[src/rtl/mathacc_pkg.sv]
// Shared constants for the integer-pipeline write-back path.
package mathacc_pkg;

  localparam int unsigned REG_ADDR_W = 5;

  localparam int unsigned REQ_ALU = 0;
  localparam int unsigned REQ_LSU = 1;
  localparam int unsigned REQ_MDU = 2;

endpackage

[src/rtl/rr_arbiter.sv]
// Round-robin arbiter: the search starts at ptr and wraps, and the first active request wins.
module rr_arbiter #(
  parameter int unsigned N = 3,
  localparam int unsigned IW = (N > 1) ? $clog2(N) : 1
) (
  input  logic [N-1:0]  req,
  input  logic [IW-1:0] ptr,
  output logic [N-1:0]  gnt,
  output logic [IW-1:0] gnt_idx,
  output logic          gnt_valid
);

  int unsigned idx;

  always_comb begin
    gnt       = '0;
    gnt_idx   = '0;
    gnt_valid = 1'b0;
    idx       = 0;
    for (int unsigned k = 0; k < N; k++) begin
      idx = 32'(ptr) + k;
      if (idx >= N) idx = idx - N;
      if (!gnt_valid && req[idx]) begin
        gnt[idx]  = 1'b1;
        gnt_idx   = IW'(idx);
        gnt_valid = 1'b1;
      end
    end
  end

endmodule

[src/rtl/regfile_wb_scheduler.sv]
// Arbitrates the register-file write port among execute units.
// Tracks a per-register busy scoreboard so that issue can stall on RAW and WAW hazards.
module regfile_wb_scheduler
  import mathacc_pkg::*;
#(
  parameter int unsigned NUM_REQ = 3,
  parameter int unsigned XLEN    = 32,
  parameter int unsigned NREG    = 32
) (
  input  logic                           clk,
  input  logic                           rst,
  input  logic [NUM_REQ-1:0]             req_valid,
  input  logic [NUM_REQ*REG_ADDR_W-1:0]  req_rd,
  input  logic [NUM_REQ*XLEN-1:0]        req_data,
  output logic [NUM_REQ-1:0]             req_ready,
  output logic                           rf_we,
  output logic [REG_ADDR_W-1:0]          rf_waddr,
  output logic [XLEN-1:0]                rf_wdata,
  input  logic                           iss_valid,
  input  logic [REG_ADDR_W-1:0]          iss_rd,
  input  logic [REG_ADDR_W-1:0]          chk_rs1,
  input  logic [REG_ADDR_W-1:0]          chk_rs2,
  input  logic [REG_ADDR_W-1:0]          chk_rd,
  output logic                           hazard,
  output logic [NREG-1:0]                busy_vec
);

  localparam int unsigned IW = (NUM_REQ > 1) ? $clog2(NUM_REQ) : 1;

  logic [IW-1:0]         rr_ptr;
  logic [IW-1:0]         gnt_idx;
  logic [IW-1:0]         ptr_next;
  logic [NUM_REQ-1:0]    gnt;
  logic                  gnt_valid;
  logic                  xfer;
  logic [REG_ADDR_W-1:0] sel_rd;
  logic [XLEN-1:0]       sel_data;
  logic [NREG-1:0]       busy_q;
  logic [NREG-1:0]       busy_d;

  rr_arbiter #(.N(NUM_REQ)) u_arb (
    .req       (req_valid),
    .ptr       (rr_ptr),
    .gnt       (gnt),
    .gnt_idx   (gnt_idx),
    .gnt_valid (gnt_valid)
  );

  // A grant is suppressed during reset so that in-flight data is discarded.
  assign xfer      = gnt_valid & ~rst;
  assign req_ready = rst ? '0 : gnt;
  assign sel_rd    = req_rd[REG_ADDR_W*gnt_idx +: REG_ADDR_W];
  assign sel_data  = req_data[XLEN*gnt_idx +: XLEN];
  assign ptr_next  = (gnt_idx == IW'(NUM_REQ - 1)) ? '0 : gnt_idx + IW'(1);

  // The clear takes effect at the grant; a same-cycle issue to that register overrides it.
  always_comb begin
    busy_d = busy_q;
    if (xfer)      busy_d[sel_rd] = 1'b0;
    if (iss_valid) busy_d[iss_rd] = 1'b1;
    busy_d[0] = 1'b0;
  end

  always_ff @(posedge clk) begin
    if (rst) begin
      rr_ptr   <= '0;
      busy_q   <= '0;
      rf_we    <= 1'b0;
      rf_waddr <= '0;
      rf_wdata <= '0;
    end else begin
      busy_q <= busy_d;
      rf_we  <= xfer && (sel_rd != '0);
      if (xfer) begin
        rr_ptr   <= ptr_next;
        rf_waddr <= sel_rd;
        rf_wdata <= sel_data;
      end
    end
  end

  assign hazard   = busy_q[chk_rs1] | busy_q[chk_rs2] | busy_q[chk_rd];
  assign busy_vec = busy_q;

endmodule
[config.mk]
export PLATFORM = asap7
export DESIGN_NAME = regfile_wb_scheduler
export DESIGN_NICKNAME = d
export VERILOG_FILES = /design/src/rtl/mathacc_pkg.sv /design/src/rtl/rr_arbiter.sv /design/src/rtl/regfile_wb_scheduler.sv
export SDC_FILE = /design/constraint.sdc
export NUM_CORES = 1
export LEC_CHECK = 0
export BUFFER_PORTS_ARGS = -buffer_cell BUFx2_ASAP7_75t_R
export CORE_MARGIN = 1
export CORE_UTILIZATION = 40
export CORNER = TC
export DETAILED_ROUTE_END_ITERATION = 6
export HOLD_SLACK_MARGIN = 12.0
export PLACE_DENSITY = 0.71
export RECOVER_POWER = 100
export SYNTH_ARGS = -nofsm -noshare
export SYNTH_HDL_FRONTEND = slang
export SYNTH_SLANG_ARGS = --single-unit
[constraint.sdc]
# times in ps, capacitances in fF
create_clock -name clk -period 890 [get_ports clk]
set_clock_uncertainty 15 [all_clocks]
set_input_delay 44.5 -clock clk [delete_from_list [all_inputs] [get_ports clk]]
set_output_delay 44.5 -clock clk [all_outputs]
set_load 1 [all_outputs]
### Word level (Yosys, flattened, before mapping)

Cells that the tools add are included.

| word-level totals | value |
|---|---|
| register bits | 72 |
| bits in latches | 0 |
| memory bits (writable) | 0 |
| bits in read-only memories | 0 |
| input port bits | 137 |
| output and inout bits | 74 |
| logic and storage cells | 90 |
| memories | 0 |

| cells by class | value |
|---|---|
| $add $sub $neg | 6 |
| multipliers | 1 |
| divide/modulo/power cells | 0 |
| magnitude comparators | 16 |
| equality and inequality tests | 1 |
| shifts and indexed selects | 2 |
| multiplexer cells | 38 |
| bitwise operators | 9 |
| reduce and logical (&&, ||, !) cells | 11 |

Operators with widths:

| operator | count |
|---|---|
| $mux W32 | 5 |
| $ge A32 B1 Y1 const B | 3 |
| $lt A32 B3 Y1 const B | 3 |
| $shiftx A96 B8 Y32 | 1 |
| $ge A32 B2 Y1 const B | 2 |
| $sub A32 B2 Y32 const B | 2 |
| $and A32 B32 Y32 | 1 |
| $not A32 Y32 | 1 |
| $or A32 B32 Y32 | 1 |
| $lt A5 B6 Y1 const B | 5 |
| $bmux W1 S5 | 3 |
| $shiftx A15 B6 Y5 | 1 |
| $mux W1 | 14 |
| $mux W3 | 4 |
| $demux W1 S5 | 2 |
| $ge A5 B1 Y1 const B | 2 |
| $logic_and A1 B1 Y1 | 8 |
| $mux W2 | 4 |
| $bmux W1 S2 | 3 |
| $demux W1 S2 | 3 |
| $or A3 B3 Y3 | 2 |
| $mul A3 B2 Y5 const A | 1 |
| $reduce_bool A5 Y1 | 1 |
| $add A2 B1 Y3 const B | 1 |
| other kinds (9) | 11 |

### Depth between registers and ports, before layout

Gate-level depths: netlist (run 1).

| depth | value |
|---|---|
| depth in word-level cells | 22 |
| gate-level depth with buffers | 8 |
| gate-level depth less buffers | 7 |

### Modules after synthesis

A second synthesis (run 1) with hierarchy kept.

| second synthesis, totals | value |
|---|---|
| cell total of the unflattened synthesis | 652 |
| area, all modules | 73.979 um^2 |

Modules (own cells, without submodules):

| module | times used | cells each | area each (um^2) | sequential area each (um^2) |
|---|---|---|---|---|
| regfile_wb_scheduler | 1 | 637 | 72.521 | 20.704 |
| rr_arbiter | 1 | 15 | 1.458 | 0.000 |

### Worst setup path before layout (run 1)

Ideal clock, no wire load.

| path | value |
|---|---|
| path kind | reg-to-output |
| from | register busy_q[3] (netlist: busy_vec[3]) |
| to | output port hazard |
| arrival time | 256.7 ps |
| data required time | 830.5 ps |
| path slack | 573.8 ps |
| stages on the path, launching flop included | 8 |
| path buffers | 0 |
| cells stage by stage | DFFHQNx1 NAND2x1 OA211x2 OR3x1 OA211x2 OR3x1 OA21x2 OR4x1 |

| on the way | value |
|---|---|
| word-level cells in the longest chain between the ends | 4 |
| elaborated cells on any way between the ends | 8 |
| those cells by class | mux: 6; bitwise: 2 |

Ends and longest elaborated chain:

| what | RTL line | RTL |
|---|---|---|
| from (decl) | regfile_wb_scheduler.sv:38 | `logic [NREG-1:0] busy_q;` |
| from (signal assigned) | regfile_wb_scheduler.sv:72 | `busy_q <= busy_d;` |
| $bmux W1 S5 | regfile_wb_scheduler.sv:82 | `assign hazard = busy_q[chk_rs1] \| busy_q[chk_rs2] \| busy_q[chk_rd];` |
| $mux W1 (not written as such) | regfile_wb_scheduler.sv:82 |  |
| $or A1 B1 Y1 | regfile_wb_scheduler.sv:82 |  |
| $or A1 B1 Y1 (*) | regfile_wb_scheduler.sv:82 |  |
| to (decl) | regfile_wb_scheduler.sv:24 | `output logic hazard,` |

Every way passes the cells marked *; elsewhere a longest branch is shown, timed or not. The select of a mux whose other input is x is not followed.

### Worst setup path in the final report (run 1)

| path | value |
|---|---|
| from | register rr_ptr[0] |
| to | register busy_q[12] (netlist: busy_vec[12]) |

| on the way | value |
|---|---|
| word-level cells in the longest chain between the ends | 22 |
| elaborated cells on any way between the ends | 40 |
| those cells by class | add/sub: 5; mul: 1; order compare: 5; shift: 1; mux: 19; bitwise: 4; reduce/logical: 5 |

Ends and longest elaborated chain:

| what | RTL line | RTL |
|---|---|---|
| from (decl) | regfile_wb_scheduler.sv:30 | `logic [IW-1:0] rr_ptr;` |
| from (signal assigned) | regfile_wb_scheduler.sv:75 | `rr_ptr <= ptr_next;` |
| parallel branches: the longest is 19 deep, another holds $sub A32 B2 Y32 | n/a |  |
| $mux W32 (*) | regfile_wb_scheduler.sv:59 | `if (xfer) busy_d[sel_rd] = 1'b0;` |
| $or A32 B32 Y32 (no line) | n/a |  |
| $mux W32 (*) | regfile_wb_scheduler.sv:60 | `if (iss_valid) busy_d[iss_rd] = 1'b1;` |

Every way passes the cells marked *. The select of a mux whose other input is x is not followed.
A chain may end at the register's enable or synchronous reset.

==> metrics.md, run 1 <==
| Metric | Value |
|---|---|
| R2R depth | `8` |
| Final Cell Area | `93.5 µm²` |
| Die area | `about 240 µm²` |
| Min-delay worst type | `in -> reg` |
| Max-Cap Viols | `0` |
| Die H | `around 16 µm` |
| Initial Util | `0.411` |
| Highest clock rate | `2.35 GHz` |
| Leak Pwr | `around 0.08 µW` |
| Post-Syn Nets | `just under 800` |
| RePlAce Congestion | `between 0.5 and 0.6` |
| DR WL/cell | `between 2 and 2.5 µm` |
| Vias | `approximately 6.9k` |
| Register area share after synthesis | `0.283` |
| Drt pass-1 iters | `4` |
| Layout area overhead | `27.8%` |
| Synthesized cell area | `around 73 µm²` |
| Reg2reg setup slack | `around 460 ps` |
| Yosys reg bits | `71` |
| Cell count after synthesis | `around 650` |
| DIE WIDTH | `roughly 16 µm` |
| Port buffer count | `roughly 210` |
| Critical Path Max Stage Delay | `between 80 and 90 ps` |
| Async S/R FF share, synth | `0` |
| Overflow after GRT | `0` |
| Status | `finished, final reports clean` |
| CTS sink count | `71` |
| Worst Tran Pin Value | `between 200 and 300 ps` |
| Drt drc | `0` |
| Largest net degree at the start of global routing | `40` |
| CTS tree | `done` |
| RSZ-0062 raised after global routing | `no` |
| CP Cell Sequence | `INVx1, AO21x1, AOI21x1, BUFx2, OA22x2, AND3x1, AO21x1, AOI21x1` |
| Area share of the largest cell type after synthesis | `0.283` |
| Mean Syn Cell Area | `approximately 0.11 µm²` |
| Max-slew violations | `0` |
| Synth cell types | `30` |
| CP Capture Type | `register` |
| Placeable Area | `~180 µm²` |
| Most frequent cells in the layout | `256 x BUFx2, 94 x INVx1, 71 x DFFHQNx1` |
| Final period util | `0.479` |
| Most common cell after layout, fill and taps aside | `BUFx2` |
| Crit path buf inv count | `2` |
| Number of synthesis warnings | `1` |
| Required time worst endpoint | `approximately 930 ps` |
| Relative slew slack | `0.214` |
| Share of layout cells above drive strength 1 | `0.471` |
| # resized after CTS | `0` |
| Cell Rows | `between 40 and 50` |
| Final setup vio count | `0` |
| Nets | `1005` |
| Worst skew pair latency | `about 62 ps` |
| Reg2reg start | `rr_ptr[0]` |
| Hold path endpoint | `rf_wdata[5]` |
| Power Dens Cells | `~2800 nW/µm²` |
| Post-Route Setup TNS | `0 ps` |
| Routed Antenna Nets | `0` |
| Initial DRC Count | `approximately 260` |
| H-tree depth | `3` |
| Critical-path top delay cell | `BUFx2` |
| Placed cell area | `88.0 µm²` |
| Max IR drop VDD | `between 1000 and 1500 µV` |
| Hold_sp | `req_data[37]` |
| Main synth FF type | `DFFHQNx1` |
| Final wirelength | `a little over 2000 µm` |
| Maximum clock path buffer count | `2` |
| Clock Pin Slew Worst Setup and Hold Paths | `approximately 25 ps` |
| Total power | `approximately 270 µW` |
| Main area contributors after synthesis | `DFFHQNx1 28%, NAND2x1 8.3%, AO221x1 7.2%` |
| Boundary Pins | `roughly 210` |
| Worst-path fanout max | `29` |
| R2R Path End | `busy_vec[12]` |
| # diodes | `0` |
| Crit path kind | `reg -> reg` |
| Family with the most delay on the worst path | `compound AO/OA/AOI/OAI gates` |
| First-pass GRT wire length | `roughly 3100 µm` |
| Vias/cell | `7.11` |
| Tmin final | `between 400 and 500 ps` |
| Yosys top cell by area | `DFFHQNx1` |
| Final hold vios | `0` |
| CP Launch Type | `register` |
| WP data arrival | `~470 ps` |
| DP HPWL | `about 1600 µm` |
| Num CTS Buffers | `9` |
| WHS Path Cells | `3` |
| Number of global-route vias before repair | `~6.4k` |
| Root Driver | `BUFx4` |
| GR Util All Layers | `0.0994` |
Yosys cell counts, types with 2 or more instances:
cell / instances
AND2x2: 45
AND3x1: 30
AO21x1: 48
AO21x2: 2
AO221x1: 36
AO22x1: 5
AO32x1: 32
AOI21x1: 33
BUFx2: 40
BUFx3: 4
BUFx6f: 2
DFFHQNx1: 71
INVx1: 94
NAND2x1: 69
NOR2x1: 9
NOR3x1: 2
OA211x2: 45
OA21x2: 8
OA22x2: 4
OAI22x1: 5
OR2x2: 33
OR3x1: 16
OR4x1: 6
worst min-delay path, stage by stage:
cell and delay (ps):
BUFx2 15, AO221x1 24, AO32x1 25
routing by layer:
layer  vias up  GRT usage  wire length [µm]
M7           -          0                 0
M6           0          0                 0
M5           0     0.0493               151
M4         127     0.0516               285
M3         556      0.187               908
M2        3496      0.201               696
M1        2725          -                 -
flip-flops by register name, indices dropped and copies added (netlist names):
register  flops
busy_vec     31
rf_waddr      5
rf_wdata     32
rf_we         1
rr_ptr        2
cells by family (layout without fill, tap and decap cells):
kind of cell,count (synthesis),count (layout),synth area share
AO/OA/AOI/OAI,220,220,0.351
AND/OR/NAND/NOR,213,213,0.260
buffers and inverters,141,368,0.106
flip-flops,71,71,0.283
other,1,1,0.000598
power breakdown:
| group | switching, µW | total, µW | leakage [µW] | internal (µW) |
|---|---|---|---|---|
| logic | 37.4 | 77.4 | 0.0612 | 39.9 |
| clock network | 36.7 | 84.1 | 0.00322 | 47.4 |
| registers | 2.30 | 104 | 0.0159 | 101 |
stage by stage:
step	utilization	hold WS, ps	setup slack [ps]	std cells
finish	0.525	14.5	464	971
CTS	0.523	12.2	469	964
global placement	0.494	47.8	439	909
floorplan	-	41.9	574	646
global route	0.525	12.2	447	971
detailed placement	0.495	48.4	435	910
final cells by class:
cell class,instances,area (µm²)
Timing Repair Buffer,257,18.8
Multi-Input combinational cell,433,44.5
Inverter,95,4.17
Clock inverter,4,0.350
Sequential cell,71,20.7
Tap cell,98,2.86
Clock buffer,12,2.00
Fill cell,978,84.4
Tie cell,1,0.0437
worst max path at each step:
stage,cells past startpoint,slack (ps),endpoint,startpoint
2_1_floorplan,7,574,hazard,busy_vec[3]
3_3_place_gp,8,439,busy_vec[27],req_valid[2]
3_5_place_dp,8,435,busy_vec[14],req_valid[2]
4_1_cts,8,469,hazard,busy_vec[3]
5_1_grt,8,447,busy_vec[15],rr_ptr[0]
6_report,8,464,busy_vec[12],rr_ptr[0]
timing repair:
action | in CTS | in global routing
hold endpoints to repair | 35 | 7
hold buffers | 38 | 7
setup buffers | 0 | 0
(Power assumes the default switching activity.)
==> run 2: changes to the inputs <==
Settings changed: PLACE_DENSITY 0.71 to 0.74.
Clock period 890 ps to 385 ps, I/O delays scaled along.
==> run 2 against run 1 <==
Compared with the run above: total power up 130%; global-route usage up 1.6 points; combinational power rose to 2.7 times the previous value; via count increased by 12%; clock power up 110%; non-clock buffer count rose by 126; die area unchanged; worst hold slack worse by 0.36 ps; critical endpoint is now hazard; cell count rose by 13%; design area grew 9.7%; critical path depth rose by 1.
==> metrics.md, run 2 (synthesis gave the netlist of run 1 again) <==
| Metric | Value |
|---|---|
| CP Capture Type | `output pin` |
| Required time worst endpoint | `351 ps` |
| Leak Pwr | `roughly 0.09 µW` |
| Final setup vio count | `0` |
| Drt pass-1 iters | `4` |
| Layout area overhead | `40.1%` |
| Power Dens Cells | `about 6100 nW/µm²` |
| Maximum clock path buffer count | `2` |
| DR WL/cell | `roughly 2.1 µm` |
| RSZ-0062 raised after global routing | `yes` |
| Die H | `around 16 µm` |
| Max IR drop VDD | `between 2000 and 2500 µV` |
| Number of global-route vias before repair | `roughly 7.3k` |
| Initial DRC Count | `about 250` |
| Highest clock rate | `approximately 2.6 GHz` |
| First-pass GRT wire length | `about 3600 µm` |
| Vias | `~7.8k` |
| M4 routed WL | `roughly 330 µm` |
| CP Cell Sequence | `BUFx3, NAND2x1, OA211x2, OR3x1, AND3x1, OR3x1, AND2x2, OR4x1, BUFx3` |
| Num CTS Buffers | `9` |
| Die area | `around 240 µm²` |
| Worst Tran Pin Value | `approximately 140 ps` |
| Total power | `621 µW` |
| Vias/cell | `just over 7` |
| Biggest register | `rf_wdata` |
| Clock Pin Slew Worst Setup and Hold Paths | `between 20 and 25 ps` |
| Initial Util | `0.411` |
| GR Util All Layers | `0.115` |
| Placed cell area | `88.7 µm²` |
| DP HPWL | `approximately 1600 µm` |
| Port buffer count | `~210` |
| Worst skew pair latency | `~63 ps` |
| Cell Rows | `49` |
| Critical-path top delay cell | `DFFHQNx1` |
| Overflow after GRT | `0` |
| Drt drc | `0` |
| Final period util | `0.985` |
| Placeable Area | `178 µm²` |
| Status | `finished, final reports clean` |
| CP Launch Type | `register` |
| Share of layout cells above drive strength 1 | `0.541` |
| RePlAce Congestion | `0.609` |
| Most common cell after layout, fill and taps aside | `BUFx2` |
| CTS sink count | `71` |
| Max-Cap Viols | `0` |
| CTS tree | `done` |
| Largest net degree at the start of global routing | `37` |
| Max-slew violations | `0` |
| Most frequent cells in the layout | `372 x BUFx2, 94 x INVx1, 69 x NAND2x1` |
| Min-delay worst type | `in -> reg` |
| Final hold vios | `0` |
| Root Driver | `BUFx4` |
| M2 WL | `about 750 µm` |
| Tmin final | `between 300 and 400 ps` |
| Final Cell Area | `103 µm²` |
| Relative slew slack | `0.574` |
| WP data arrival | `345 ps` |
| # diodes | `0` |
| Final wirelength | `2330 µm` |
| Crit path kind | `reg -> out` |
| Boundary Pins | `between 200 and 250` |
| Max FFs per register | `32` |
| DIE WIDTH | `between 15 and 20 µm` |
| Routed wl M3 | `1090 µm` |
| Nets | `~1.1k` |
| H-tree depth | `3` |
| Critical Path Max Stage Delay | `approximately 60 ps` |
| Routed Antenna Nets | `0` |
| Worst-path fanout max | `2` |
-- run 2: cell count changes in the layout (fill, tap and decap cells not counted), sizes merged --
cell and delta:
BUF +127, INV -1
-- run 2: worst max-delay path, delay by kind of cell, from the launching register on --
| kind | cells | cell delay [ps] |
|---|---|---|
| compound gates | 1 | 39 |
| buf+inv | 2 | 44 |
| simple gates | 6 | 137 |
| flops | 1 | 61 |
-- run 2: area by class of cell --
class / instances / area [µm²]
Clock buffer: 13 / 1.75
Clock inverter: 3 / 0.248
Fill cell: 938 / 75.4
Inverter: 95 / 4.17
Multi-Input combinational cell: 433 / 44.5
Sequential cell: 71 / 20.7
Tap cell: 98 / 2.86
Tie cell: 1 / 0.0437
Timing Repair Buffer: 383 / 28.2
-- run 2: power by group --
| group | switching (µW) | leakage [µW] | total (µW) | internal (µW) |
|---|---|---|---|---|
| Combinational | 96.4 | 0.0717 | 208 | 111 |
| Sequential | 5.47 | 0.0161 | 240 | 235 |
| Clock | 83.0 | 0.00258 | 173 | 89.5 |
| Total | 185 | 0.0903 | 621 | 436 |
-- run 2: worst paths after layout --
| kind | endpoint | cells past startpoint | slack (ps) | start |
|---|---|---|---|---|
| setup / recovery | hazard | 9 | 6 | busy_vec[6] |
| hold / removal | busy_vec[29] | 4 | 14 | iss_rd[0] |
| hold reg to reg | rf_waddr[1] | 2 | 52 | rf_waddr[1] |
| setup reg to reg | rf_wdata[28] | 7 | 11 | rr_ptr[0] |
-- run 2: routing by layer --
| layer | share of wire | track usage |
|---|---|---|
| M2 | 0.32 | 0.231 |
| M7 | 0 | 0 |
| M6 | 0 | 0 |
| M5 | 0.070 | 0.0526 |
| M4 | 0.14 | 0.0523 |
| M3 | 0.47 | 0.229 |
-- run 2: repair_timing --
item,4_1_cts,5_1_grt
hold buffers,158,0
hold endpoints to repair,71,0
pin swaps,1,4
resized for setup,2,2
setup endpoints to repair,1,1
setup buffers,4,1
cloned,0,0
-- run 2: per-stage QoR --
| step | setup WS (ps) | util | TNS [ps] | hold WS, ps | std cells |
|---|---|---|---|---|---|
| detailed placement | 50.6 | 0.499 | 0 | 46.6 | 918 |
| floorplan | 72.2 | - | 0 | 16.7 | 646 |
| CTS | 0.249 | 0.577 | 0 | 12.2 | 1096 |
| global placement | 51.2 | 0.499 | 0 | 45.8 | 918 |
| finish | 5.70 | 0.576 | 0 | 14.1 | 1097 |
| global route | -3.92 | 0.576 | -3.92 | 12.0 | 1097 |
==> run 3: changes to the inputs <==
Settings changed: ABC_AREA set to 1, PLACE_DENSITY 0.74 to 0.69.
==> run 3 against run 2 <==
Compared with the run above: the flow now finishes with violations (negative setup slack); setup slack worse by 29 ps; largest cell class unchanged; non-clock buffer count up 143; total power rose to 2.6 times the previous value; global-route usage up 0.28 points.
==> metrics.md, run 3 <==
| Metric | Value |
|---|---|
| Status | `complete, but fails checks` |
| Failing checks | `negative setup slack` |
| Clock Pin Slew Worst Setup and Hold Paths | `roughly 24 ps` |
| DR WL/cell | `between 2 and 2.5 µm` |
| Leak Pwr | `0.113 µW` |
| Synth cell types | `30` |
| Worst Tran Pin Value | `around 140 ps` |
| Highest clock rate | `roughly 2.5 GHz` |
| Vias | `between 8k and 9k` |
| Most frequent cells in the layout | `478 x BUFx2, 116 x OAI21x1, 105 x NAND2x1` |
| Cell Rows | `52` |
| DIE WIDTH | `between 15 and 20 µm` |
| Largest net degree at the start of global routing | `35` |
| Register area share after synthesis | `0.255` |
| Overflow after GRT | `0` |
| Biggest register | `rf_wdata` |
| Placed cell area | `about 100 µm²` |
| Layout filler cell count | `between 900 and 1k` |
| Tmin final | `a little over 400 ps` |
| Die area | `264 µm²` |
| Power Dens Cells | `12900 nW/µm²` |
| Max FFs per register | `32` |
| Nets | `roughly 1.4k` |
| Mean Syn Cell Area | `roughly 0.11 µm²` |
| Area share of the largest cell type after synthesis | `0.255` |
| Drt pass-1 iters | `4` |
| Drt drc | `0` |
| Max IR drop VDD | `between 5000 and 6000 µV` |
| FF/Latch Area | `~21 µm²` |
| Placeable Area | `between 150 and 200 µm²` |
| Root Driver | `BUFx4` |
| Cell count after synthesis | `slightly above 700` |
| Synthesized cell area | `a little over 80 µm²` |
| Layout area overhead | `51.8%` |
| Required time worst endpoint | `between 300 and 400 ps` |
| Commonest cells post-synth | `116 x OAI21x1, 106 x NAND2x1, 102 x INVx1` |
| Vias/cell | `6.67` |
| Port buffer count | `~210` |
| DP HPWL | `between 1500 and 2000 µm` |
| CTS sink count | `roughly 70` |
| Routed Antenna Nets | `0` |
| Final hold vios | `0` |
| RePlAce Congestion | `just under 0.6` |
| Main synth FF type | `DFFHQNx1` |
| Worst setup margin | `-23.0 ps` |
| Max-Cap Viols | `0` |
| Most numerous cell in the Yosys netlist | `OAI21x1` |
| Number of global-route vias before repair | `about 8.1k` |
| Worst-path fanout max | `34` |
| Most common cell after layout, fill and taps aside | `BUFx2` |
| GR Util All Layers | `0.118` |
| Fin util | `0.618` |
| Post-Route Setup TNS | `-496 ps` |
| Number of synthesis warnings | `1` |
| Share of layout cells above drive strength 1 | `0.514` |
| Final setup vio count | `52` |
| Pre-CTS WS | `1.25 ps` |
| CP Launch Type | `register` |
| Main area contributors after synthesis | `DFFHQNx1 25%, OAI21x1 17%, NAND2x1 11%` |
| Final Cell Area | `about 120 µm²` |
| # diodes | `0` |
| Initial Util | `0.407` |
| CTS tree | `done` |
| First-pass GRT wire length | `a little under 4000 µm` |
| Maximum clock path buffer count | `2` |
| Min-delay worst type | `in -> reg` |
| Worst skew pair latency | `65 ps` |
| Boundary Pins | `between 200 and 250` |
| Yosys top cell by area | `DFFHQNx1` |
| Die H | `between 15 and 20 µm` |
| WP data arrival | `374 ps` |
| Async S/R FF share, synth | `0` |
| CP Capture Type | `output pin` |
| RSZ-0062 raised after global routing | `yes` |
| Max-slew violations | `0` |
| Initial DRC Count | `134` |
| Relative slew slack | `0.558` |
| Crit path kind | `reg -> out` |
| Final wirelength | `2870 µm` |
| H-tree depth | `3` |
| Final period util | `1.06` |
| Post-Syn Nets | `roughly 860` |
| Multi-input logic area | `around 53 µm²` |
| Num CTS Buffers | `9` |
| Hold_ws | `13.5 ps` |
| Yosys reg bits | `just over 70` |
run 3: stage by stage:
stage / cells / total power [µW]
detailed placement: 1031 / 1280
finish: 1330 / 1590
global route: 1330 / 1640
CTS: 1272 / 1540
floorplan: 727 / 1050
global placement: 1031 / 1270
run 3: timing repair:
item / in CTS / in global routing
pin swaps: 18 / 18
setup endpoints to repair: 11 / 69
hold endpoints to repair: 71 / 30
setup buffers: 13 / 2
hold buffers: 213 / 56
resized for setup: 10 / 6
run 3: critical path, stage by stage (launching register included):
cell      delay (ps)
DFFHQNx2          72
INVx4             20
NAND3x1           19
NAND2x1           19
NOR2x1            16
NAND2x1           21
OAI21x1           16
NOR2x1            29
BUFx12f           31
AND3x4            34
BUFx3             18
run 3: cell type report:
class	count	area share
well taps	104	0.0246
tie cells	1	0.000355
repair buffers	526	0.329
multi-input cells	507	0.427
clock buffers	12	0.0103
clock inverters	3	0.00177
flip-flops and latches	71	0.168
inverters	106	0.0385
run 3: worst paths after layout:
path,startpoint,cells after the start,slack (ps),end
max,rr_ptr[1],10,-23,req_ready[0]
min reg2reg,rf_wdata[12],1,36,rf_wdata[12]
max reg2reg,rr_ptr[1],14,-16,busy_vec[15]
min,req_data[10],6,14,rf_wdata[10]
run 3: power by group:
group          total [µW]  switching (µW)  internal, µW  leakage, µW
Sequential            366            43.5           323       0.0159
Clock                 142            81.0          61.1      0.00175
Combinational        1080             585           498       0.0951
run 3: kinds of logic (layout without fill, tap and decap cells):
logic type	after synthesis	count (layout)	synth area share
AO/OA/AOI/OAI	327	327	0.428
flip-flops	71	71	0.255
buffers and inverters	148	647	0.0994
AND/OR/NAND/NOR	180	180	0.217
other	1	1	0.000539
run 3: layer usage:
metal / vias up / wire (µm) / share of wire / GRT usage
M1: 3418 / - / - / -
M2: 4553 / 913 / 0.32 / 0.247
M3: 706 / 1430 / 0.50 / 0.243
M4: 191 / 319 / 0.11 / 0.0307
M5: 0 / 203 / 0.071 / 0.0528
M6: 0 / 0 / 0 / 0
M7: - / 0 / 0 / 0
